<file path="config.mk">
export PLATFORM = ihp-sg13g2
export DESIGN_NAME = angle_servo_ctrl_flat
export DESIGN_NICKNAME = d
export VERILOG_FILES = /design/src/rtl/angle_servo_ctrl_if.sv /design/src/rtl/angle_servo_ctrl.sv /design/src/flat_wrapper.sv
export SDC_FILE = /design/constraint.sdc
export NUM_CORES = 1
export LEC_CHECK = 0
export ABC_AREA = 1
export ABC_CLOCK_PERIOD_IN_PS = 3000
export BUFFER_PORTS_ARGS = -buffer_cell sg13g2_buf_4
export CAP_MARGIN = 40
export CORE_ASPECT_RATIO = 1.75
export CORE_MARGIN = 22
export CORE_UTILIZATION = 60
export DETAILED_ROUTE_END_ITERATION = 8
export HOLD_SLACK_MARGIN = 0.02
export PLACE_DENSITY_LB_ADDON = 0.08
export SETUP_SLACK_MARGIN = 0.1
export SYNTH_ARGS = -nofsm -noshare
export SYNTH_HDL_FRONTEND = slang
export SYNTH_SLANG_ARGS = --single-unit
</file>
<file path="constraint.sdc">
create_clock -name clock -period 3 [get_ports clock]
set_input_delay 0.3 -clock clock [delete_from_list [all_inputs] [get_ports clock]]
set_output_delay 0.3 -clock clock [all_outputs]
set_load 0.005 [all_outputs]
</file>
<file path="src/rtl/angle_servo_ctrl_if.sv">
// angle_servo_ctrl_if
//   Bundles the command, encoder and PWM-handshake signals of angle_servo_ctrl.
//   slave  : view used by angle_servo_ctrl (commands/encoder/PWM status in, PWM request/status out)
//   master : view used by the surrounding subsystem (register block, encoder reader, PWM generator)
//   Signals:
//     target_angle/angle_update/abort_angle/cruise_power : motion commands
//     enc_angle/enc_valid                                 : encoder samples
//     pwm_enable/pwm_done                                 : PWM generator status
//     pwm_ratio/pwm_direction/pwm_update                  : PWM request
//     current_angle/angle_done/startup_fail/busy          : controller status
interface angle_servo_ctrl_if #(
  parameter int unsigned ANGLE_W = 12,
  parameter int unsigned PWM_W   = 8
);
  logic [ANGLE_W-1:0] target_angle;
  logic               angle_update;
  logic               abort_angle;
  logic [PWM_W-1:0]   cruise_power;
  logic [ANGLE_W-1:0] enc_angle;
  logic               enc_valid;
  logic               pwm_enable;
  logic               pwm_done;
  logic [PWM_W-1:0]   pwm_ratio;
  logic               pwm_direction;
  logic               pwm_update;
  logic [ANGLE_W-1:0] current_angle;
  logic               angle_done;
  logic               startup_fail;
  logic               busy;

  modport slave (
    input  target_angle, angle_update, abort_angle, cruise_power,
           enc_angle, enc_valid, pwm_enable, pwm_done,
    output pwm_ratio, pwm_direction, pwm_update,
           current_angle, angle_done, startup_fail, busy
  );

  modport master (
    output target_angle, angle_update, abort_angle, cruise_power,
           enc_angle, enc_valid, pwm_enable, pwm_done,
    input  pwm_ratio, pwm_direction, pwm_update,
           current_angle, angle_done, startup_fail, busy
  );
endinterface

</file>
<file path="src/rtl/angle_servo_ctrl.sv">
// angle_servo_ctrl
//   Closed-loop steering controller for one swerve-module rotation motor. Drives
//   the motor toward a target angle using sampled encoder angles, with ramped
//   power, shortest-path direction, deadband completion and stall detection.
//   Optional feature macro: ANGLE_SERVO_SLOWDOWN_EN (enables the DECEL ramp-down
//   when the remaining error falls inside SLOW_ZONE).
// Ports:
//   clock   : main clock
//   reset_n : asynchronous active-low reset
//   bus     : angle_servo_ctrl_if.slave
//             in : target_angle, angle_update, abort_angle, cruise_power,
//                  enc_angle, enc_valid, pwm_enable, pwm_done
//             out: pwm_ratio, pwm_direction, pwm_update, current_angle,
//                  angle_done, startup_fail, busy
module angle_servo_ctrl #(
  parameter int unsigned ANGLE_W      = 12,
  parameter int unsigned PWM_W        = 8,
  parameter int unsigned DEADBAND     = 4,
  parameter int unsigned SLOW_ZONE    = 128,
  parameter int unsigned RAMP_STEP    = 4,
  parameter int unsigned MIN_POWER    = 24,
  parameter int unsigned STALL_CYCLES = 500000
) (
  input  logic               clock,
  input  logic               reset_n,
  angle_servo_ctrl_if.slave  bus
);

  localparam int unsigned STALL_W = $clog2(STALL_CYCLES + 1);
  localparam int unsigned PW1     = PWM_W + 1;

  localparam logic [ANGLE_W-1:0] HALF_TURN = {1'b1, {(ANGLE_W-1){1'b0}}};
  localparam logic [ANGLE_W-1:0] DB        = ANGLE_W'(DEADBAND);
  localparam logic [ANGLE_W-1:0] SZ        = ANGLE_W'(SLOW_ZONE);
  localparam logic [PWM_W-1:0]   MINP      = PWM_W'(MIN_POWER);
  localparam logic [PWM_W-1:0]   STEP_N    = PWM_W'(RAMP_STEP);
  localparam logic [PW1-1:0]     STEP_W    = PW1'(RAMP_STEP);
  localparam logic [STALL_W-1:0] STALL_MAX = STALL_W'(STALL_CYCLES);

  typedef enum logic [2:0] {
    S_IDLE,
    S_ACCEL,
    S_CRUISE,
    S_DECEL,
    S_DONE,
    S_FAULT
  } state_t;

  state_t             state_q, state_d;
  logic [ANGLE_W-1:0] target_q, target_d;
  logic [ANGLE_W-1:0] current_q;
  logic [PWM_W-1:0]   ratio_q, ratio_d;
  logic               dir_q, dir_d;
  logic               upd_q, upd_d;
  logic               pending_q, pending_d;
  logic               done_q, done_d;
  logic               fail_q, fail_d;
  logic               sample_q;
  logic [STALL_W-1:0] stall_q;
  logic               stall_clr;
  logic               eval_hit;
  logic               moving;

  logic [ANGLE_W:0]   err_cur, err_new;
  logic               dir_cur, dir_new;
  logic [ANGLE_W-1:0] mag_cur, mag_new;
  logic [PWM_W-1:0]   ceiling;
  logic [PW1-1:0]     up_sum;

  // Returns {direction, magnitude} of the shortest rotation from cur to tgt.
  // Unsigned modular difference avoids any signed overflow; half-turn ties go up.
  function automatic logic [ANGLE_W:0] shortest_path(input logic [ANGLE_W-1:0] tgt,
                                                     input logic [ANGLE_W-1:0] cur);
    logic [ANGLE_W-1:0] d;
    d = tgt - cur;
    if (d <= HALF_TURN) shortest_path = {1'b1, d};
    else                shortest_path = {1'b0, (~d) + 1'b1};
  endfunction

  assign moving  = (state_q == S_ACCEL) || (state_q == S_CRUISE) || (state_q == S_DECEL);
  assign err_cur = shortest_path(target_q, current_q);
  assign err_new = shortest_path(bus.target_angle, current_q);
  assign dir_cur = err_cur[ANGLE_W];
  assign mag_cur = err_cur[ANGLE_W-1:0];
  assign dir_new = err_new[ANGLE_W];
  assign mag_new = err_new[ANGLE_W-1:0];
  assign ceiling = (bus.cruise_power < MINP) ? MINP : bus.cruise_power;
  assign up_sum  = {1'b0, ratio_q} + STEP_W;

  always_comb begin
    state_d   = state_q;
    target_d  = target_q;
    ratio_d   = ratio_q;
    dir_d     = dir_q;
    upd_d     = 1'b0;
    done_d    = done_q;
    fail_d    = fail_q;
    stall_clr = 1'b0;
    eval_hit  = 1'b0;

    if (bus.abort_angle) begin
      // Forced zero: issued even with an update outstanding.
      state_d = S_IDLE;
      ratio_d = '0;
      fail_d  = 1'b0;
      upd_d   = (ratio_q != '0);
    end else if (state_q == S_FAULT) begin
      state_d = S_FAULT;
    end else if (moving && !bus.pwm_enable) begin
      state_d = S_IDLE;
      ratio_d = '0;
      upd_d   = 1'b1;
    end else if (moving && (stall_q == STALL_MAX)) begin
      state_d = S_FAULT;
      ratio_d = '0;
      upd_d   = 1'b1;
      fail_d  = 1'b1;
    end else if (!moving) begin
      if (bus.angle_update && bus.pwm_enable) begin
        target_d  = bus.target_angle;
        done_d    = 1'b0;
        stall_clr = 1'b1;
        if (mag_new <= DB) begin
          state_d = S_DONE;
          done_d  = 1'b1;
          upd_d   = (ratio_q != '0);
          ratio_d = '0;
        end else begin
          state_d = S_ACCEL;
          ratio_d = MINP;
          dir_d   = dir_new;
          upd_d   = 1'b1;
        end
      end
    end else begin
      // Mid-motion retarget keeps the current ratio; the next encoder
      // evaluation picks up the new error and direction.
      if (bus.angle_update && bus.pwm_enable) begin
        target_d  = bus.target_angle;
        done_d    = 1'b0;
        stall_clr = 1'b1;
      end

      if (sample_q) begin
        if (mag_cur <= DB) begin
          state_d  = S_DONE;
          ratio_d  = '0;
          upd_d    = 1'b1;
          done_d   = 1'b1;
          eval_hit = 1'b1;
        end else if (dir_cur != dir_q) begin
          state_d  = S_ACCEL;
          ratio_d  = MINP;
          dir_d    = dir_cur;
          upd_d    = 1'b1;
          eval_hit = 1'b1;
        end
`ifdef ANGLE_SERVO_SLOWDOWN_EN
        else if ((state_q != S_DECEL) && (mag_cur <= SZ)) begin
          state_d = S_DECEL;
        end
`endif
      end

      // Ramp on the acknowledge of the outstanding update; with nothing
      // outstanding (quiet CRUISE just switched to DECEL) step right away.
      if (!eval_hit && (!pending_q || bus.pwm_done)) begin
        case (state_d)
          S_ACCEL: begin
            if (up_sum >= {1'b0, ceiling}) begin
              ratio_d = ceiling;
              state_d = S_CRUISE;
            end else begin
              ratio_d = up_sum[PWM_W-1:0];
            end
          end
          S_DECEL: begin
            if ({1'b0, ratio_q} >= ({1'b0, MINP} + STEP_W)) ratio_d = ratio_q - STEP_N;
            else                                            ratio_d = MINP;
          end
          default: ratio_d = ratio_q;
        endcase
        upd_d = (ratio_d != ratio_q);
      end
    end
  end

  always_comb begin
    pending_d = pending_q;
    if (upd_d)             pending_d = 1'b1;
    else if (bus.pwm_done) pending_d = 1'b0;
  end

  always_ff @(posedge clock or negedge reset_n) begin
    if (!reset_n) begin
      state_q   <= S_IDLE;
      target_q  <= '0;
      current_q <= '0;
      ratio_q   <= '0;
      dir_q     <= 1'b0;
      upd_q     <= 1'b0;
      pending_q <= 1'b0;
      done_q    <= 1'b0;
      fail_q    <= 1'b0;
      sample_q  <= 1'b0;
    end else begin
      state_q   <= state_d;
      target_q  <= target_d;
      ratio_q   <= ratio_d;
      dir_q     <= dir_d;
      upd_q     <= upd_d;
      pending_q <= pending_d;
      done_q    <= done_d;
      fail_q    <= fail_d;
      sample_q  <= bus.enc_valid;
      if (bus.enc_valid) current_q <= bus.enc_angle;
    end
  end

  // Stall counter runs only while moving; any encoder movement restarts it.
  always_ff @(posedge clock or negedge reset_n) begin
    if (!reset_n) begin
      stall_q <= '0;
    end else if (!moving || stall_clr || (bus.enc_valid && (bus.enc_angle != current_q))) begin
      stall_q <= '0;
    end else if (stall_q != STALL_MAX) begin
      stall_q <= stall_q + 1'b1;
    end
  end

  assign bus.pwm_ratio     = ratio_q;
  assign bus.pwm_direction = dir_q;
  assign bus.pwm_update    = upd_q;
  assign bus.current_angle = current_q;
  assign bus.angle_done    = done_q;
  assign bus.startup_fail  = fail_q;
  assign bus.busy          = moving;

endmodule

</file>
<file path="src/flat_wrapper.sv">
// flat-port wrapper written by rule: the top's interface ports become plain ports
module angle_servo_ctrl_flat 
#(
  parameter int unsigned ANGLE_W      = 12,
  parameter int unsigned PWM_W        = 8,
  parameter int unsigned DEADBAND     = 4,
  parameter int unsigned SLOW_ZONE    = 128,
  parameter int unsigned RAMP_STEP    = 4,
  parameter int unsigned MIN_POWER    = 24,
  parameter int unsigned STALL_CYCLES = 500000
)
  (clock, reset_n, bus_target_angle, bus_angle_update, bus_abort_angle, bus_cruise_power, bus_enc_angle, bus_enc_valid, bus_pwm_enable, bus_pwm_done, bus_pwm_ratio, bus_pwm_direction, bus_pwm_update, bus_current_angle, bus_angle_done, bus_startup_fail, bus_busy);
  angle_servo_ctrl_if #(.ANGLE_W(ANGLE_W), .PWM_W(PWM_W)) bus_i ();
  input  logic clock;
  input  logic reset_n;
  input wire logic [$bits(bus_i.target_angle)-1:0] bus_target_angle;
  input wire logic [$bits(bus_i.angle_update)-1:0] bus_angle_update;
  input wire logic [$bits(bus_i.abort_angle)-1:0] bus_abort_angle;
  input wire logic [$bits(bus_i.cruise_power)-1:0] bus_cruise_power;
  input wire logic [$bits(bus_i.enc_angle)-1:0] bus_enc_angle;
  input wire logic [$bits(bus_i.enc_valid)-1:0] bus_enc_valid;
  input wire logic [$bits(bus_i.pwm_enable)-1:0] bus_pwm_enable;
  input wire logic [$bits(bus_i.pwm_done)-1:0] bus_pwm_done;
  output wire logic [$bits(bus_i.pwm_ratio)-1:0] bus_pwm_ratio;
  output wire logic [$bits(bus_i.pwm_direction)-1:0] bus_pwm_direction;
  output wire logic [$bits(bus_i.pwm_update)-1:0] bus_pwm_update;
  output wire logic [$bits(bus_i.current_angle)-1:0] bus_current_angle;
  output wire logic [$bits(bus_i.angle_done)-1:0] bus_angle_done;
  output wire logic [$bits(bus_i.startup_fail)-1:0] bus_startup_fail;
  output wire logic [$bits(bus_i.busy)-1:0] bus_busy;
  assign bus_i.target_angle = bus_target_angle;
  assign bus_i.angle_update = bus_angle_update;
  assign bus_i.abort_angle = bus_abort_angle;
  assign bus_i.cruise_power = bus_cruise_power;
  assign bus_i.enc_angle = bus_enc_angle;
  assign bus_i.enc_valid = bus_enc_valid;
  assign bus_i.pwm_enable = bus_pwm_enable;
  assign bus_i.pwm_done = bus_pwm_done;
  assign bus_pwm_ratio = bus_i.pwm_ratio;
  assign bus_pwm_direction = bus_i.pwm_direction;
  assign bus_pwm_update = bus_i.pwm_update;
  assign bus_current_angle = bus_i.current_angle;
  assign bus_angle_done = bus_i.angle_done;
  assign bus_startup_fail = bus_i.startup_fail;
  assign bus_busy = bus_i.busy;
  angle_servo_ctrl #(.ANGLE_W(ANGLE_W), .PWM_W(PWM_W), .DEADBAND(DEADBAND), .SLOW_ZONE(SLOW_ZONE), .RAMP_STEP(RAMP_STEP), .MIN_POWER(MIN_POWER), .STALL_CYCLES(STALL_CYCLES)) u_core (.clock(clock), .reset_n(reset_n), .bus(bus_i));
endmodule
</file>
<file path="ihp-sg13g2_excerpts/config.mk">
# From ihp-sg13g2/config.mk (excerpt)
# A value set with ?= is a default, which the design's own settings replace.
export DONT_USE_CELLS += \
sg13g2_lgcp_1 \
sg13g2_sighold \
sg13g2_slgcp_1 \
sg13g2_dfrbp_2
export IO_PLACER_V ?= Metal2
export IO_PLACER_H ?= Metal3
export CORE_MARGIN ?= 17.5
export PLACE_DENSITY ?= 0.65
export MIN_ROUTING_LAYER    ?= Metal2
export MAX_ROUTING_LAYER    ?= Metal5
</file>
<file path="ihp-sg13g2_excerpts/tech.lef">
# From ihp-sg13g2/lef/sg13g2_tech.lef (excerpt)
LAYER Metal2
  TYPE ROUTING ;
  DIRECTION VERTICAL ;
  PITCH 0.48 ;
  WIDTH 0.20 ;
END Metal2
LAYER Metal3
  TYPE ROUTING ;
  DIRECTION HORIZONTAL ;
  PITCH 0.42 ;
  WIDTH 0.20 ;
END Metal3
LAYER Metal4
  TYPE ROUTING ;
  DIRECTION VERTICAL ;
  PITCH 0.48 ;
  WIDTH 0.20 ;
END Metal4
LAYER Metal5
  TYPE ROUTING ;
  DIRECTION HORIZONTAL ;
  PITCH 0.42 ;
  WIDTH 0.20 ;
END Metal5
# From ihp-sg13g2/lef/sg13g2_stdcell.lef (excerpt)
SITE CoreSite
  CLASS CORE ;
  SIZE 0.48 BY 3.78 ;
END CoreSite
</file>
<file path="ihp-sg13g2_excerpts/setRC.tcl">
# From ihp-sg13g2/setRC.tcl (excerpt)
# Resistance in kohm and capacitance in pF, per um of wire. Final timing uses extracted values instead.
set_layer_rc -layer Metal2 -resistance 2.53519E-03 -capacitance 1.69121E-04
set_layer_rc -layer Metal3 -resistance 1.54329E-03 -capacitance 1.82832E-04
set_layer_rc -layer Metal4 -resistance 6.31424E-04 -capacitance 1.66454E-04
set_layer_rc -layer Metal5 -resistance 6.84051E-04 -capacitance 8.57431E-05
set_wire_rc -signal -resistance 2.07259E-03 -capacitance 1.73072E-04
set_wire_rc -clock -resistance 2.48603E-03 -capacitance 1.44812E-04
</file>
<file path="ihp-sg13g2_excerpts/cells.lib">
/* Parts of the Liberty data used for synthesis and timing (excerpt, values as in the source). It
   holds, for a selection of cell families, the type with the most instances after synthesis (run
   1). It also covers part of the worst setup path after synthesis (run 1). Some of that path's arcs
   have their delay table, with only the index points near the path's slews and loads. Everything
   else is left out. */
/* ihp-sg13g2/lib/sg13g2_stdcell_typ_1p20V_25C.lib */
library (sg13g2_stdcell_typ_1p20V_25C) {
  delay_model : table_lookup;
  capacitive_load_unit (1,pf);
  leakage_power_unit : "1pW";
  time_unit : "1ns";
  voltage_unit : "1V";
  nom_temperature : 25;
  nom_voltage : 1.2;
  operating_conditions (sg13g2_stdcell_typ_1p20V_25C) {
    process : 1;
    temperature : 25;
    voltage : 1.2;
  }
  lu_table_template (TIMING_DELAY_7x7ds1) {
    variable_1 : input_net_transition;
    variable_2 : total_output_net_capacitance;
  }
  cell (sg13g2_dfrbpq_1) {
    area : 48.9888;
    pin (Q) {
      direction : "output";
      function : "IQ";
      timing () {
        related_pin : "CLK";
        timing_sense : non_unate;
        timing_type : rising_edge;
        cell_rise (TIMING_DELAY_7x7ds1) {
          index_1 ("0.0186, 0.0966");
          index_2 ("0.001, 0.0234, 0.039");
          values ( \
            "0.156312, 0.221556, 0.264872", \
            "0.193883, 0.259702, 0.303134" \
          );
        }
      }
    }
    pin (CLK) {
      direction : "input";
      capacitance : 0.00276968;
    }
    pin (D) {
      direction : "input";
      capacitance : 0.00141962;
    }
    pin (RESET_B) {
      direction : "input";
      capacitance : 0.00508666;
    }
    ff (IQ,IQN) {
      clear : "RESET_B'";
      clocked_on : "CLK";
      next_state : "D";
    }
  }
  cell (sg13g2_inv_1) {
    area : 5.4432;
    cell_leakage_power : 63.0032;
    pin (Y) {
      direction : "output";
      function : "!(A)";
    }
    pin (A) {
      direction : "input";
      capacitance : 0.00286745;
    }
  }
  cell (sg13g2_nand2_1) {
    area : 7.2576;
    cell_leakage_power : 81.2456;
    pin (Y) {
      direction : "output";
      function : "!(A*B)";
      timing () {
        related_pin : "A";
        timing_sense : negative_unate;
        timing_type : combinational;
        cell_fall (TIMING_DELAY_7x7ds1) {
          index_1 ("0.0186, 0.0966");
          index_2 ("0.001, 0.0234, 0.039");
          values ( \
            "0.0301493, 0.124142, 0.187883", \
            "0.0529312, 0.165599, 0.230177" \
          );
        }
      }
    }
    pin (A) {
      direction : "input";
      capacitance : 0.00288593;
    }
    pin (B) {
      direction : "input";
      capacitance : 0.00297812;
    }
  }
  cell (sg13g2_nand2_2) {
    area : 10.8864;
    pin (Y) {
      direction : "output";
      function : "!(A*B)";
      timing () {
        related_pin : "B";
        timing_sense : negative_unate;
        timing_type : combinational;
        cell_fall (TIMING_DELAY_7x7ds1) {
          index_1 ("0.0966, 0.174");
          index_2 ("0.001, 0.0468");
          values ( \
            "0.0573555, 0.170153", \
            "0.0707263, 0.201703" \
          );
        }
      }
    }
    pin (A) {
      direction : "input";
      capacitance : 0.00559162;
    }
    pin (B) {
      direction : "input";
      capacitance : 0.00571313;
    }
  }
  cell (sg13g2_nand3_1) {
    area : 9.072;
    pin (Y) {
      direction : "output";
      function : "!(A*B*C)";
      timing () {
        related_pin : "A";
        timing_sense : negative_unate;
        timing_type : combinational;
        cell_fall (TIMING_DELAY_7x7ds1) {
          index_1 ("0.0186, 0.0966");
          index_2 ("0.001, 0.0234, 0.039");
          values ( \
            "0.0439296, 0.180243, 0.273306", \
            "0.0694206, 0.217081, 0.310674" \
          );
        }
      }
    }
    pin (A) {
      direction : "input";
      capacitance : 0.00287977;
    }
    pin (B) {
      direction : "input";
      capacitance : 0.00300949;
    }
    pin (C) {
      direction : "input";
      capacitance : 0.00297917;
    }
  }
  cell (sg13g2_nor2_1) {
    area : 7.2576;
    cell_leakage_power : 82.9235;
    pin (Y) {
      direction : "output";
      function : "!(A+B)";
    }
    pin (A) {
      direction : "input";
      capacitance : 0.00304068;
    }
    pin (B) {
      direction : "input";
      capacitance : 0.00291906;
    }
  }
  cell (sg13g2_nor2b_2) {
    area : 12.7008;
    pin (Y) {
      direction : "output";
      function : "!(A+!B_N)";
      timing () {
        related_pin : "A";
        timing_sense : negative_unate;
        timing_type : combinational;
        cell_fall (TIMING_DELAY_7x7ds1) {
          index_1 ("0.0186, 0.0966");
          index_2 ("0.001, 0.0468");
          values ( \
            "0.0200522, 0.0762119", \
            "0.0392955, 0.122412" \
          );
        }
      }
    }
    pin (A) {
      direction : "input";
      capacitance : 0.00567165;
    }
    pin (B_N) {
      direction : "input";
      capacitance : 0.00268047;
    }
  }
  cell (sg13g2_xnor2_1) {
    area : 14.5152;
    pin (Y) {
      direction : "output";
      function : "!(A^B)";
      timing () {
        related_pin : "A";
        timing_sense : non_unate;
        timing_type : combinational;
        cell_rise (TIMING_DELAY_7x7ds1) {
          index_1 ("0.0966, 0.174");
          index_2 ("0.001, 0.0234");
          values ( \
            "0.0819378, 0.218583", \
            "0.0990472, 0.246367" \
          );
        }
      }
    }
    pin (A) {
      direction : "input";
      capacitance : 0.00562179;
    }
    pin (B) {
      direction : "input";
      capacitance : 0.00508831;
    }
  }
}
</file>
# Yosys cells after proc, flatten, opt, wreduce, memory -nomap -nowiden
# Cells that the tools add are included.
[op_classes]
addsub = 7
n_lt_le_gt_ge = 7
eq_ne = 19
muxes = 82
n_bitwise = 6
n_reduce_logical = 26
[op_table]
columns = ["operator", "count"]
rows = [
  ["two-way mux 8 bit", 19],
  ["two-way mux 3 bit", 18],
  ["two-way mux 1 bit", 39],
  ["two-way mux 19 bit", 2],
  ["two-way mux 13 bit", 2],
  ["adder 12 x 1 -> 12 bit, second input constant", 2],
  ["less-or-equal comparator 12 bit, second input constant", 2],
  ["less-or-equal comparator 12 x 3 -> 1 bit, second input constant", 2],
  ["NOT 12 bit", 2],
  ["subtractor 12 bit", 2],
  ["adder 19 x 1 -> 19 bit, second input constant", 1],
  ["equality test 19 bit, second input constant", 1],
  ["inequality test 19 bit, second input constant", 1],
  ["case mux 8 bit (2 select lines)", 1],
  ["inequality test 12 bit", 1],
  ["AND reduction 5 bit", 2],
  ["adder 8 x 3 -> 9 bit, second input constant", 1],
  ["equality test 3 x 2 -> 1 bit, second input constant", 3],
  ["greater-or-equal comparator 9 x 8 -> 1 bit", 1],
  ["AND reduction 9 bit", 1],
  ["greater-or-equal comparator 8 x 5 -> 1 bit, second input constant", 1],
  ["< comparator 8 x 5 -> 1 bit, second input constant", 1],
  ["inequality test 2 bit, second input constant", 4],
  ["inequality test 8 bit", 1],
  ["other kinds (18)", 37],
]
[word_totals]
reg_bits = 60
input_bits = 39
output_inout_bits = 25
word_cells = 158

# Logic depth before layout (Yosys ltp)
# Gate-level depths: netlist (run 1).
[logic_depth]
word_depth = 29
ltp_mapped = 41
ltp_nobuf = 39

# Worst setup path before layout (run 1)
# No wires, ideal clock.
[synth_timing]
path_kind = "register to register"
from = "register u_core.current_q[2] (netlist: u_core.bus.current_angle[2])"
to = "register u_core.pending_q"
setup_time_ps = 125
t_arrival_ps = 2413
required_time_ps = 2875
setup_slack_ps = 461
path_stages_with_launch = 35
path_buffers = 2
synth_period_minus_slack_ps = 2539
path_cell_list = "dfrbpq_1 > xnor2_1 > nand2_2 > nand2_2 > nand2_2 > nand3_1 > nand3_1 > nand2_2 > nand3_1 > nand2_2 > nand3_1 > nand2_2 > nand3_1 > nand2_2 > inv_1 > a21oi_2 > inv_1 > nand3_1 > buf_4 > nand3_1 > buf_8 > nor2_2 > nand3_1 > nand2_2 > nor2b_2 > nor2_2 > nand2_1 > nor2_2 > nand2_2 > nand2_1 > nand2_2 > nand2_2 > nand2_2 > nand2_2 > nand3_1"
[synth_via]
elab_chain_len = 28
elab_cells_between_ends = 51
classes_between = "4 x add/sub; 4 x order compare; 4 x eq/ne; 34 x mux; 2 x bitwise; 3 x reduce/logical"
[synth_lines]
columns = ["item", "line", "source"]
rows = [
  ["start, declared", "angle_servo_ctrl.sv:51", "logic [ANGLE_W-1:0] current_q;"],
  ["start signal, assigned", "angle_servo_ctrl.sv:216", "if (bus.enc_valid) current_q <= bus.enc_angle;"],
  ["subtractor 12 bit", "angle_servo_ctrl.sv:75", "d = tgt - cur;"],
  ["NOT 12 bit / less-or-equal comparator 12 bit (equally long branches)", "angle_servo_ctrl.sv:77, angle_servo_ctrl.sv:76", ""],
  ["adder 12 x 1 -> 12 bit / two-way mux 13 bit (equally long branches)", "angle_servo_ctrl.sv:77, angle_servo_ctrl.sv:76", ""],
  ["two-way mux 13 bit / inequality test 1 bit (equally long branches)", "angle_servo_ctrl.sv:76, angle_servo_ctrl.sv:151", ""],
  ["less-or-equal comparator 12 x 3 -> 1 bit / two-way mux 3 bit (equally long branches)", "angle_servo_ctrl.sv:145, angle_servo_ctrl.sv:151", ""],
  ["two-way mux 3 bit", "angle_servo_ctrl.sv:145", "if (mag_cur <= DB) begin"],
  ["two-way mux 3 bit", "angle_servo_ctrl.sv:144", "if (sample_q) begin"],
  ["two-way mux 3 bit", "angle_servo_ctrl.sv:118", "end else if (!moving) begin"],
  ["[12 not listed]", "--", ""],
  ["inequality test 8 bit", "angle_servo_ctrl.sv:183", "upd_d = (ratio_d != ratio_q);"],
  ["two-way mux 1 bit", "angle_servo_ctrl.sv:167", "if (!eval_hit && (!pending_q || bus.pwm_done)) begin"],
  ["two-way mux 1 bit (*)", "angle_servo_ctrl.sv:118", ""],
  ["two-way mux 1 bit (*)", "angle_servo_ctrl.sv:113", "end else if (moving && (stall_q == STALL_MAX)) begin"],
  ["two-way mux 1 bit (*)", "angle_servo_ctrl.sv:109", "end else if (moving && !bus.pwm_enable) begin"],
  ["two-way mux 1 bit (*)", "angle_servo_ctrl.sv:107", "end else if (state_q == S_FAULT) begin"],
  ["two-way mux 1 bit (*)", "angle_servo_ctrl.sv:101", "if (bus.abort_angle) begin"],
  ["two-way mux 1 bit / nonzero test 2 bit (equally long branches)", "--", ""],
  ["end signal, assigned", "angle_servo_ctrl.sv:212", "pending_q <= pending_d;"],
  ["end, declared", "angle_servo_ctrl.sv:55", "logic pending_q, pending_d;"],
]
# Mark *: on every way between the ends. The rest lies on a longest branch, timed or not. The select of a mux whose other input is x is not followed.
# A chain may end at the register's enable or synchronous reset.

# Worst setup path in the final report (run 1)
[layout_timing]
from = "register u_core.target_q[1]"
to = "register u_core.pending_q"
[layout_via]
elab_chain_len = 28
elab_cells_between_ends = 43
classes_between = "2 x add/sub; 2 x order compare; 4 x eq/ne; 31 x mux; 1 x bitwise; 3 x reduce/logical"
[layout_lines]
columns = ["item", "line", "source"]
rows = [
  ["start, declared", "angle_servo_ctrl.sv:50", "logic [ANGLE_W-1:0] target_q, target_d;"],
  ["start signal, assigned", "angle_servo_ctrl.sv:208", "target_q <= target_d;"],
  ["subtractor 12 bit (*)", "angle_servo_ctrl.sv:75", ""],
  ["NOT 12 bit / less-or-equal comparator 12 bit (equally long branches)", "angle_servo_ctrl.sv:77, angle_servo_ctrl.sv:76", ""],
  ["adder 12 x 1 -> 12 bit / two-way mux 13 bit (equally long branches)", "angle_servo_ctrl.sv:77, angle_servo_ctrl.sv:76", ""],
  ["two-way mux 13 bit (*)", "angle_servo_ctrl.sv:76", "if (d <= HALF_TURN) shortest_path = {1'b1, d};"],
  ["less-or-equal comparator 12 x 3 -> 1 bit / two-way mux 3 bit (equally long branches)", "angle_servo_ctrl.sv:145, angle_servo_ctrl.sv:151", ""],
  ["two-way mux 3 bit", "angle_servo_ctrl.sv:145", ""],
  ["two-way mux 3 bit", "angle_servo_ctrl.sv:144", ""],
  ["two-way mux 3 bit", "angle_servo_ctrl.sv:118", ""],
  ["[12 not listed]", "--", ""],
  ["inequality test 8 bit", "angle_servo_ctrl.sv:183", ""],
  ["two-way mux 1 bit (*)", "angle_servo_ctrl.sv:167", ""],
  ["two-way mux 1 bit (*)", "angle_servo_ctrl.sv:118", ""],
  ["two-way mux 1 bit (*)", "angle_servo_ctrl.sv:113", ""],
  ["two-way mux 1 bit (*)", "angle_servo_ctrl.sv:109", ""],
  ["two-way mux 1 bit (*)", "angle_servo_ctrl.sv:107", ""],
  ["two-way mux 1 bit (*)", "angle_servo_ctrl.sv:101", ""],
  ["two-way mux 1 bit / nonzero test 2 bit (equally long branches)", "--", ""],
]
# Marks and branches as above.

# Cells and area after synthesis (run 1), for the excerpt's cell types
[synth_cell_usage]
columns = ["cell_type", "count", "total_area_um2"]
rows = [
  ["nand2_1", 146, 1059.6],
  ["inv_1", 88, 479.0],
  ["nor2_1", 75, 544.3],
  ["dfrbpq_1", 60, 2939.3],
  ["nand3_1", 45, 408.2],
  ["nand2_2", 29, 315.7],
  ["xnor2_1", 25, 362.9],
  ["nor2b_2", 3, 38.1],
  ["types not in the excerpt (21)", 225, 2302.1],
  ["total", 696, 8449.2],
]

# Slew, load and delay along the worst setup path after synthesis (run 1)
# No wires, ideal clock.
[synth_launch]
path_kind = "register to register"
launch_clock_arrival_ns = 0.0000
[synth_path_arcs]
columns = ["cell_type", "arc", "edges", "input_transition_ns", "fanout", "load_pF", "arc_delay_ns"]
rows = [
  ["dfrbpq_1", "CLK -> Q", "rise -> rise", 0.0000, 5, 0.0224, 0.2095],
  ["xnor2_1", "A -> Y", "rise -> rise", 0.0992, 2, 0.0118, 0.1484],
  ["nand2_2", "B -> Y", "rise -> fall", 0.1303, 1, 0.0055, 0.0750],
  ["nand2_2", "A -> Y", "fall -> rise", 0.0412, 2, 0.0109, 0.0416],
  ["nand2_2", "A -> Y", "rise -> fall", 0.0414, 2, 0.0057, 0.0448],
  ["nand3_1", "A -> Y", "fall -> rise", 0.0417, 2, 0.0058, 0.0476],
  ["nand3_1", "A -> Y", "rise -> fall", 0.0500, 2, 0.0083, 0.1004],
  ["nand2_2", "A -> Y", "fall -> rise", 0.0962, 3, 0.0088, 0.0543],
  ["nand3_1", "A -> Y", "rise -> fall", 0.0429, 2, 0.0084, 0.0981],
  ["nand2_2", "A -> Y", "fall -> rise", 0.0962, 2, 0.0058, 0.0484],
  ["nand3_1", "A -> Y", "rise -> fall", 0.0375, 3, 0.0112, 0.1136],
  ["nand2_2", "A -> Y", "fall -> rise", 0.1176, 2, 0.0058, 0.0517],
  ["[11 not listed]", "--", "--", "--", "--", "--", "--"],
  ["nand2_2", "B -> Y", "fall -> rise", 0.0839, 3, 0.0117, 0.0639],
  ["nor2b_2", "A -> Y", "rise -> fall", 0.0488, 1, 0.0055, 0.0340],
  ["nor2_2", "B -> Y", "fall -> rise", 0.0276, 1, 0.0029, 0.0394],
  ["nand2_1", "A -> Y", "rise -> fall", 0.0320, 1, 0.0055, 0.0534],
  ["nor2_2", "B -> Y", "fall -> rise", 0.0455, 1, 0.0057, 0.0534],
  ["nand2_2", "A -> Y", "rise -> fall", 0.0468, 1, 0.0028, 0.0397],
  ["nand2_1", "A -> Y", "fall -> rise", 0.0269, 1, 0.0057, 0.0388],
  ["nand2_2", "A -> Y", "rise -> fall", 0.0475, 1, 0.0055, 0.0462],
  ["nand2_2", "A -> Y", "fall -> rise", 0.0343, 1, 0.0057, 0.0314],
  ["nand2_2", "A -> Y", "rise -> fall", 0.0413, 1, 0.0055, 0.0443],
  ["nand2_2", "A -> Y", "fall -> rise", 0.0332, 2, 0.0058, 0.0314],
  ["nand3_1", "A -> Y", "rise -> fall", 0.0341, 1, 0.0014, 0.0517],
]
[synth_capture]
t_arrival_ns = 2.4131
required_time_ns = 2.8746
setup_slack_ns = 0.4615

==> results of run 1 <==
-- where the power goes --
group          switching, mW  internal, mW  total (mW)
clock network          0.302         0.800        1.10
logic                  0.721         0.507        1.23
registers             0.0813          1.24        1.32
total                   1.10          2.54        3.65
-- flip-flops by register name, summed over array words and instances, names as in the netlist --
| register | cells |
|---|---|
| u_core.bus.pwm_update | 1 |
| u_core.state_q | 3 |
| u_core.bus.startup_fail | 1 |
| u_core.bus.current_angle | 12 |
| u_core.pending_q | 1 |
| u_core.sample_q | 1 |
| u_core.bus.pwm_direction | 1 |
| u_core.bus.pwm_ratio | 8 |
| u_core.stall_q | 19 |
| u_core.bus.angle_done | 1 |
| u_core.target_q | 12 |
-- cell families (layout without fill, tap and decap cells) --
| logic type | after synthesis | in the layout | synth area share |
|---|---|---|---|
| compound gates | 93 | 93 | 0.106 |
| simple gates | 390 | 390 | 0.385 |
| buf+inv | 107 | 229 | 0.0786 |
| xor+xnor | 39 | 39 | 0.0670 |
| flops | 60 | 60 | 0.348 |
| mux | 7 | 7 | 0.0150 |
-- cells in the mapped netlist (14+ instances only) --
master    number  share of area
nand3_1       45          0.048
nor2_1        75          0.064
nand2b_1      20          0.021
nand2_2       29          0.037
dfrbpq_1      60           0.35
a21oi_1       23          0.025
xor2_1        14          0.024
xnor2_1       25          0.043
inv_1         88          0.057
nor3_1        30          0.032
o21ai_1       51          0.055
nand2_1      146           0.13
-- critical path, delay by kind of cell (launching register included) --
kind,cells,cell delay [ns]
buffers and inverters,3,0.24
and+or+nand+nor,33,2.34
DFF,1,0.20
-- metrics by stage --
stage | hold WS, ns | TNS (ns) | instances | cell area, sq um | setup WS, ns
global placement | 0.264 | 0 | 770 | 9400 | 0.150
CTS | 0.123 | 0 | 796 | 10200 | 0.103
floorplan | 0.252 | 0 | 696 | 8450 | 0.461
detailed placement | 0.274 | 0 | 770 | 9400 | 0.00596
finish | 0.140 | 0 | 818 | 10500 | 0.0565
global route | 0.133 | -0.639 | 818 | 10500 | -0.220
-- area by class of cell --
| type | count | area [sq um] | share of cell area |
|---|---|---|---|
| clock buffer | 17 | 749 | 0.0717 |
| clock inverter | 4 | 21.8 | 0.00208 |
| inverter | 94 | 526 | 0.0503 |
| multi-input combinational | 529 | 4900 | 0.469 |
| sequential | 60 | 2950 | 0.282 |
| timing repair buffer | 114 | 1310 | 0.125 |
-- path summary, 6_finish.rpt --
kind,start,endpoint,slack [ns]
worst max-delay path,u_core.target_q[1],u_core.pending_q,0.06
worst min-delay path,bus_enc_valid,u_core.sample_q,0.14
worst max register to register,u_core.target_q[1],u_core.pending_q,0.06
worst min register to register,u_core.stall_q[0],u_core.stall_q[0],0.28
max in group asynchronous,reset_n,u_core.bus.pwm_update,2.06
min in group asynchronous,reset_n,u_core.stall_q[15],0.20
-- what timing repair did --
item | CTS | global route
endpoints found under the setup margin | 2 | 8
pin swaps | 3 | 23
gates resized for setup | 4 | 22
setup buffers | 5 | 22
-- per-layer routing --
layer / GRT usage / share of wire / vias up
Metal1: - / - / 2526
Metal2: 0.280 / 0.56 / 2262
Metal3: 0.116 / 0.34 / 255
Metal4: 0.0138 / 0.094 / 5
Metal5: 0 / 0.0010 / -
-- placed cells by master, fill, tap and decap left out, types with 6 or more instances in the layout --
master,synthesis,layout
nand2_1,146,137
inv_1,88,90
nor2_1,75,72
buf_4,2,63
dfrbpq_1,60,56
o21ai_1,51,51
buf_1,9,46
nand3_1,45,45
nand2_2,29,38
nor3_1,30,30
xnor2_1,25,25
a21oi_1,23,21
nand2b_1,20,20
buf_16,0,16
xor2_1,14,14
nor2b_1,13,13
a22oi_1,11,11
nand4_1,8,8
inv_2,6,8
nor4_1,8,8
nor2_2,4,7
mux2_1,7,7
a21o_1,6,6
==> qor.yml, run 1 <==
synth_area_sq_mm: 0.00845
track_usage: 0.0964
path_class: "reg -> reg"
dr_wl_metal4_mm: 1.77
final_util: 0.755
drt-total-wl_mm: 18.9
holdPathStages: 1
die_x_um: 134
wl_metal2_mm: 10.6
slew_viol_final: 0
antenna_cells: 0
clock.fmax_ghz: 0.340
grt_pass1_vias: 4556
tightest_slew_ns: 0.319
min_path_type: "in -> reg"
die_h_um: 201
finalHoldViolCount: 0
drt_iter0_drc: 427
grt_max_degree: 17
hpwlAfterDp_mm: 14.8
status: "finished with violations"
nets: 855
drv_fanout: 1
clk_latency_ns: 0.29
required_ns: 3.16
ys_types: 29
synth-seq-cells: 60
fin_crit_ns: 2.94
start_kind: "register"
final.fill_count: 647
start_util: 0.611
rsz0062_at_grt: "true"
wire_per_inst_um: 23.1
crit_top_cell: "nand2_2"
cp-end-kind: "register"
clock-sinks: 60
cts_hold_buf: 0
relSlewSlack: 0.873
vias: 5048
portBuffers: 63
syn_area_per_cell_sq_um: 12.1
numCtsBuffers: 17
tritoncts: "done"
clk_pin_slew_worst_paths_ns: 0.03
power.density_mw_per_mm2: 349
root_buffer: "buf_8"
core_sq_mm: 0.0138
power.total_mw: 3.65
drc: 0
wl_metal3_mm: 6.49
r2r_cells: 36
cp.arrival_ns: 3.10
static-leakage-power_nw: 286
grt_pass1_wl_mm: 28.5
vdd_drop_max_mv: 4.72
worst-path-max-fanout: 6
synth_flop_cell: "dfrbpq_1"
cpPeakStageDelay_ns: 0.20
io_pins: 64
cp_slowest_cell: "dfrbpq_2"
rows: 41
clk_path_buf_depth: 2
antenna_left: 0
vias_per_cell: 6.17
finClkSkew_ns: 0.00759
cap_violations: 0
grt_overflow_total: 0
violations: "max-fanout violations"
ctsHtreeMaxLevel: 4
gp_congestion: 0.525
ys_warn_count: 1
seq_area_frac_synth: 0.348
well_tap_count: 0
setup_viol: 0
dieArea_sq_mm: 0.0269
synth_cells: 696
fin_crit_sh: 0.981
syn_nets: 735
area_delta_synth_final_pct: 23.7
drive_gt1_frac: 0.183
grt_antenna_before_repair: 0
drtPass1Iterations: 5
Note: power is estimated with default switching activity, not from simulation.
==> run 2, diff against run 1 <==
Settings changed: REMOVE_ABC_BUFFERS set to 1.
==> run 2 against run 1 <==
Effect of this change: the run still ends with max-fanout violations unresolved; non-clock buffer count is 4 higher; core utilization is 0.35 points higher; critical path type unchanged; first-iteration DRC count is 9.8% lower; largest power group unchanged; hold slack worse by 0.014 ns.
==> qor.yml, run 2 (synthesized netlist as in run 1, its figures left out) <==
status: "finished with violations"  # unchanged
violations: "max-fanout violations"  # unchanged
grt_overflow_total: 0  # unchanged
r2r_cells: 37  # was 36
crit_start: "u_core.bus.current_angle[1]"  # was u_core.target_q[1]
reg2reg_from: "u_core.bus.current_angle[1]"  # was u_core.target_q[1]
drive_gt1_frac: 0.192  # was 0.183
power.total_mw: 3.66  # was 3.65 mW
worst-path-max-fanout: 5  # was 6
drt-total-wl_mm: 19.2  # was 18.9 mm
place_area_sq_mm: 0.00940  # about the same
portBuffers: 63  # unchanged
cp-end-kind: "register"  # unchanged
crit_top_cell: "nand2_2"  # unchanged
vdd_drop_max_mv: 6.04  # was 4.72 mV
rows: 41  # unchanged
drt_iter0_drc: 385  # was 427
area_delta_synth_final_pct: 24.3  # was 23.7%
setup_viol: 0  # unchanged
path_class: "reg -> reg"  # unchanged
largest_register: "u_core.stall_q"  # unchanged
holdPathEnd: "u_core.sample_q"  # unchanged
finClkSkew_ns: 0.00650  # was 0.00759 ns
grt_max_degree: 17  # unchanged
rsz0062_at_grt: "true"  # unchanged
track_usage: 0.0978  # was 0.0964
slew_viol_final: 0  # unchanged
final.fill_count: 614  # was 647
grt_pass1_wl_mm: 28.8  # was 28.5 mm
cap_violations: 0  # unchanged
drc: 0  # unchanged
clk_latency_ns: 0.29  # about the same
layout_common_cells: "135 x nand2_1, 90 x inv_1, 69 x nor2_1, 63 x buf_4, 55 x dfrbpq_1"  # was 137 x nand2_1, 90 x inv_1, 72 x nor2_1, 63 x buf_4, 56 x dfrbpq_1
hpwlAfterDp_mm: 15.2  # was 14.8 mm
cpPeakStageDelay_ns: 0.22  # was 0.20 ns
root_buffer: "buf_8"  # unchanged
grt_antenna_before_repair: 0  # unchanged
clk_pin_slew_worst_paths_ns: 0.03  # about the same
nets: 859  # was 855
cp.arrival_ns: 3.14  # was 3.10 ns
finalHoldViolCount: 0  # unchanged
mostFrequentLayoutCell: "nand2_1"  # unchanged
clk_path_buf_depth: 2  # unchanged
die_x_um: 134  # unchanged
static-leakage-power_nw: 289  # was 286 nW
dieArea_sq_mm: 0.0269  # unchanged
worst_slack_ns: 0.0315  # was 0.0565 ns
tritoncts: "done"  # unchanged
io_pins: 64  # unchanged
antenna_cells: 0  # unchanged
drtPass1Iterations: 4  # was 5
antenna_left: 0  # unchanged
min_path_type: "in -> reg"  # unchanged
required_ns: 3.17  # was 3.16 ns
min_from: "bus_enc_valid"  # unchanged
gp_congestion: 0.529  # was 0.525
post-place-ws_ns: -0.0351  # was 0.00596 ns
cp_slowest_cell: "dfrbpq_2"  # unchanged
ctsHtreeMaxLevel: 4  # unchanged
largest_reg_flops: 19  # unchanged
final_util: 0.759  # was 0.755
clock-sinks: 60  # unchanged
worstReg2RegEnd: "u_core.pending_q"  # unchanged
vias_per_cell: 6.19  # was 6.17
power.density_mw_per_mm2: 349  # about the same
core_sq_mm: 0.0138  # unchanged
fin_crit_ns: 2.97  # was 2.94 ns
relSlewSlack: 0.827  # was 0.873
drv_fanout: 1  # unchanged
tns_ns: 0  # unchanged
holdPathStages: 1  # unchanged
reg2reg_slack_ns: 0.03  # was 0.06 ns
wire_per_inst_um: 23.3  # was 23.1 um
die_h_um: 201  # unchanged
vias: 5089  # was 5048
tightest_slew_ns: 0.434  # was 0.319 ns
start_util: 0.611  # unchanged
fin_crit_sh: 0.989  # was 0.981
grt_pass1_vias: 4496  # was 4556
fin_area_sq_mm: 0.0105  # about the same
well_tap_count: 0  # unchanged
clock.fmax_ghz: 0.337  # was 0.340 GHz
numCtsBuffers: 17  # unchanged
start_kind: "register"  # unchanged
==> run 2: cell types whose count changed in the layout (fill, tap and decap cells not counted), moves of 2 or more <==
cell and delta:
buf_1 +4, nand2_1 -2, nand2_2 +2, nor2_1 -3
nor2_2 +3
==> run 2: metal layers <==
| layer | wire [um] | global-route usage |
|---|---|---|
| Metal2 | 10600 | 0.288 |
| Metal5 | 41 | 0 |
| Metal4 | 2200 | 0.0171 |
| Metal3 | 6340 | 0.112 |
==> run 2: repair_timing <==
| item | CTS | global route |
|---|---|---|
| setup endpoints to repair | 2 | 13 |
| hold buffers | 0 | 0 |
| resized for setup | 1 | 30 |
| pin swaps | 4 | 27 |
| setup buffers | 7 | 24 |
| endpoints found under the hold margin | 0 | 0 |
==> run 2: worst max-delay path by stage <==
stage,endpoint,slack [ns]
after floorplan,u_core.pending_q,0.38
after global placement,u_core.pending_q,0.12
after detailed placement,u_core.pending_q,-0.04
after CTS,u_core.pending_q,0.11
after global routing,u_core.pending_q,-0.22
final,u_core.pending_q,0.03
==> run 2: through the flow <==
| stage | hold WS [ns] | instances |
|---|---|---|
| 4_1_cts | 0.109 | 798 |
| 3_3_place_gp | 0.270 | 770 |
| 6_report | 0.126 | 822 |
| 3_5_place_dp | 0.269 | 770 |
| 2_1_floorplan | 0.252 | 683 |
| 5_1_grt | 0.108 | 822 |
==> run 2: worst max-delay path, delay by kind of cell, from the launching register on <==
kind	cells	cell delay, ns
buffers and inverters	4	0.42
flip-flops	1	0.22
AND/OR/NAND/NOR	33	2.23
==> run 2: power by group <==
group | total (mW) | internal, mW | switching, mW
logic | 1.24 | 0.501 | 0.739
registers | 1.32 | 1.24 | 0.0798
clock network | 1.11 | 0.800 | 0.306
total | 3.66 | 2.54 | 1.12
==> run 2: area by class of cell <==
class                   count  area [sq um]  area share
flip-flops and latches     60          2950       0.281
inverters                  94           530      0.0504
repair buffers            118          1320       0.126
multi-input cells         529          4930       0.469
clock inverters             4          21.8     0.00207
clock buffers              17           749      0.0714
==> run 3, diff against run 2 <==
Settings changed: CORE_UTILIZATION 60 to 45, SLEW_MARGIN set to 20.
==> run 3 against run 2 <==
Effect of this change: the flow finishes with violations (max-fanout violations, negative setup slack); die area rose by 24%; sequential power barely moved; largest power group unchanged; first-iteration DRC count fell by 7.5%; critical path type unchanged; global-route usage fell by 1.8 points; via count fell by 2.7%; critical path depth fell by 1.
==> qor.yml, run 3 (synthesized netlist as in run 1, its figures left out) <==
combPwrFrac: 0.339  # about the same
power.density_mw_per_mm2: 350  # was 349 mW/mm^2
grt_antenna_before_repair: 0  # unchanged
clk_pin_slew_worst_paths_ns: 0.03  # about the same
drt_iter0_drc: 356  # was 385
static-leakage-power_nw: 542  # was 289 nW
area_delta_synth_final_pct: 24.3  # about the same
worstReg2RegEnd: "u_core.pending_q"  # unchanged
holdPathStages: 1  # unchanged
reg2reg_from: "u_core.target_q[0]"  # was u_core.bus.current_angle[1]
antenna_left: 0  # unchanged
status: "finished with violations"  # unchanged
well_tap_count: 0  # unchanged
tritoncts: "done"  # unchanged
start_util: 0.461  # was 0.611
sw_frac_of_total: 0.306  # was 0.307
track_usage: 0.0802  # was 0.0978
finalHoldViolCount: 0  # unchanged
ctsHtreeMaxLevel: 4  # unchanged
drv_fanout: 1  # unchanged
clk_path_buf_depth: 2  # unchanged
rows: 47  # was 41
setup_viol: 1  # was 0
layout_common_cells: "138 x nand2_1, 91 x inv_1, 69 x nor2_1, 63 x buf_4, 56 x dfrbpq_1"  # was 135 x nand2_1, 90 x inv_1, 69 x nor2_1, 63 x buf_4, 55 x dfrbpq_1
grt_max_degree: 17  # unchanged
grt_pass1_wl_mm: 29.7  # was 28.8 mm
fin_crit_sh: 1.00  # was 0.989
hpwlAfterDp_mm: 15.9  # was 15.2 mm
rsz0062_at_grt: "true"  # unchanged
drtPass1Iterations: 5  # was 4
die_x_um: 148  # was 134 um
drive_gt1_frac: 0.186  # was 0.192
reg2reg_slack_ns: -0.01  # was 0.03 ns
finClkSkew_ns: 0.00624  # was 0.00650 ns
metal3_usage: 0.0992  # was 0.112
use_metal4: 0.00810  # was 0.0171
largest_register: "u_core.stall_q"  # unchanged
path_class: "reg -> reg"  # unchanged
vdd_drop_max_mv: 5.15  # was 6.04 mV
cp.arrival_ns: 3.18  # was 3.14 ns
antenna_cells: 0  # unchanged
clk_latency_ns: 0.29  # about the same
fin_crit_ns: 3.01  # was 2.97 ns
grt_pass1_vias: 4594  # was 4496
root_buffer: "buf_8"  # unchanged
relSlewSlack: 0.795  # was 0.827
portBuffers: 63  # unchanged
min_from: "bus_enc_valid"  # unchanged
nets: 859  # unchanged
min_path_type: "in -> reg"  # unchanged
numCtsBuffers: 17  # unchanged
die_h_um: 225  # was 201 um
start_kind: "register"  # unchanged
dpl.cell_count: 772  # was 770
clock-sinks: 60  # unchanged
holdPathEnd: "u_core.sample_q"  # unchanged
tns_ns: -0.0102  # was 0 ns
gp_congestion: 0.536  # was 0.529
crit_top_cell: "nand2_2"  # unchanged
clkPwrFrac: 0.303  # was 0.302
cpPeakStageDelay_ns: 0.23  # was 0.22 ns
vias_per_cell: 6.02  # was 6.19
io_pins: 64  # unchanged
tightest_slew_ns: 0.513  # was 0.434 ns
worst-path-max-fanout: 5  # unchanged
p_sw_mw: 1.12  # about the same
top_usage_layer: "Metal2"  # unchanged
wire_per_inst_um: 23.9  # was 23.3 um
slew_viol_final: 0  # unchanged
r2r_cells: 36  # was 37
required_ns: 3.17  # about the same
vias: 4952  # was 5089
clock.fmax_ghz: 0.332  # was 0.337 GHz
drt-total-wl_mm: 19.6  # was 19.2 mm
worst_slack_ns: -0.0102  # was 0.0315 ns
largest_reg_flops: 19  # unchanged
grt_util_metal2: 0.230  # was 0.288
sequentialPowerShare: 0.358  # was 0.359
grt_overflow_total: 0  # unchanged
cp-end-kind: "register"  # unchanged
internal_power_mw: 2.55  # was 2.54 mW
core_sq_mm: 0.0183  # was 0.0138 sq mm
cap_violations: 0  # unchanged
dieArea_sq_mm: 0.0332  # was 0.0269 sq mm
violations: "max-fanout violations, negative setup slack"  # was max-fanout violations
mostFrequentLayoutCell: "nand2_1"  # unchanged
final-instance-count-excl-fill: 822  # unchanged
drc: 0  # unchanged
cp_slowest_cell: "nand3_1"  # was dfrbpq_2
## run 3: power groups by stage
stage / Combinational [mW] / Clock [mW] / Sequential [mW]
6_report: 1.24 / 1.11 / 1.31
5_1_grt: 1.37 / 1.17 / 1.33
4_1_cts: 1.14 / 1.13 / 1.31
3_5_place_dp: 1.12 / 0 / 1.32
3_3_place_gp: 1.11 / 0 / 1.32
2_1_floorplan: 0.779 / 0 / 1.30
## run 3: how the worst max path moves through the flow
stage,from,end,depth (start not counted)
6_report,u_core.target_q[0],u_core.pending_q,36
5_1_grt,u_core.bus.current_angle[0],u_core.pending_q,35
4_1_cts,u_core.target_q[1],u_core.pending_q,36
3_5_place_dp,u_core.bus.current_angle[2],u_core.pending_q,32
3_3_place_gp,u_core.bus.current_angle[2],u_core.pending_q,32
2_1_floorplan,u_core.bus.current_angle[2],u_core.pending_q,32
## run 3: what timing repair did
| action | in CTS | in global routing |
|---|---|---|
| pin swaps | 4 | 19 |
| setup endpoints to repair | 2 | 9 |
| gates resized for setup | 0 | 26 |
| hold buffers | 0 | 0 |
| setup buffers | 6 | 23 |
## run 3: layout make-up
| type | count | area [sq um] |
|---|---|---|
| clock buffers | 17 | 749 |
| clock inverters | 4 | 21.8 |
| fillers | 1121 | 7830 |
| inverters | 94 | 524 |
| multi-input cells | 529 | 4920 |
| flip-flops and latches | 60 | 2950 |
| repair buffers | 118 | 1340 |
## run 3: critical path: cells and delay by family, from the launching register on
| family | cells | cell delay [ns] |
|---|---|---|
| simple gates | 31 | 2.26 |
| buf+inv | 4 | 0.34 |
| flops | 1 | 0.19 |
| xor+xnor | 1 | 0.12 |
## run 3: layer usage
metal	share of wire	vias up	routed length [um]
Metal5	0	-	0
Metal4	0.089	0	1740
Metal3	0.35	213	6790
Metal2	0.57	2199	11100
Metal1	-	2540	-
## run 3: through the flow
step / area, sq um / hold slack (ns) / utilization / power, mW / worst slack, ns
after global routing: 10500 / 0.117 / 0.573 / 3.87 / -0.246
after floorplan: 8310 / 0.252 / - / 2.08 / 0.383
after detailed placement: 9410 / 0.269 / 0.513 / 2.44 / 0.0287
after CTS: 10200 / 0.119 / 0.558 / 3.59 / 0.107
after global placement: 9410 / 0.265 / 0.513 / 2.43 / 0.125
final: 10500 / 0.136 / 0.573 / 3.67 / -0.0102
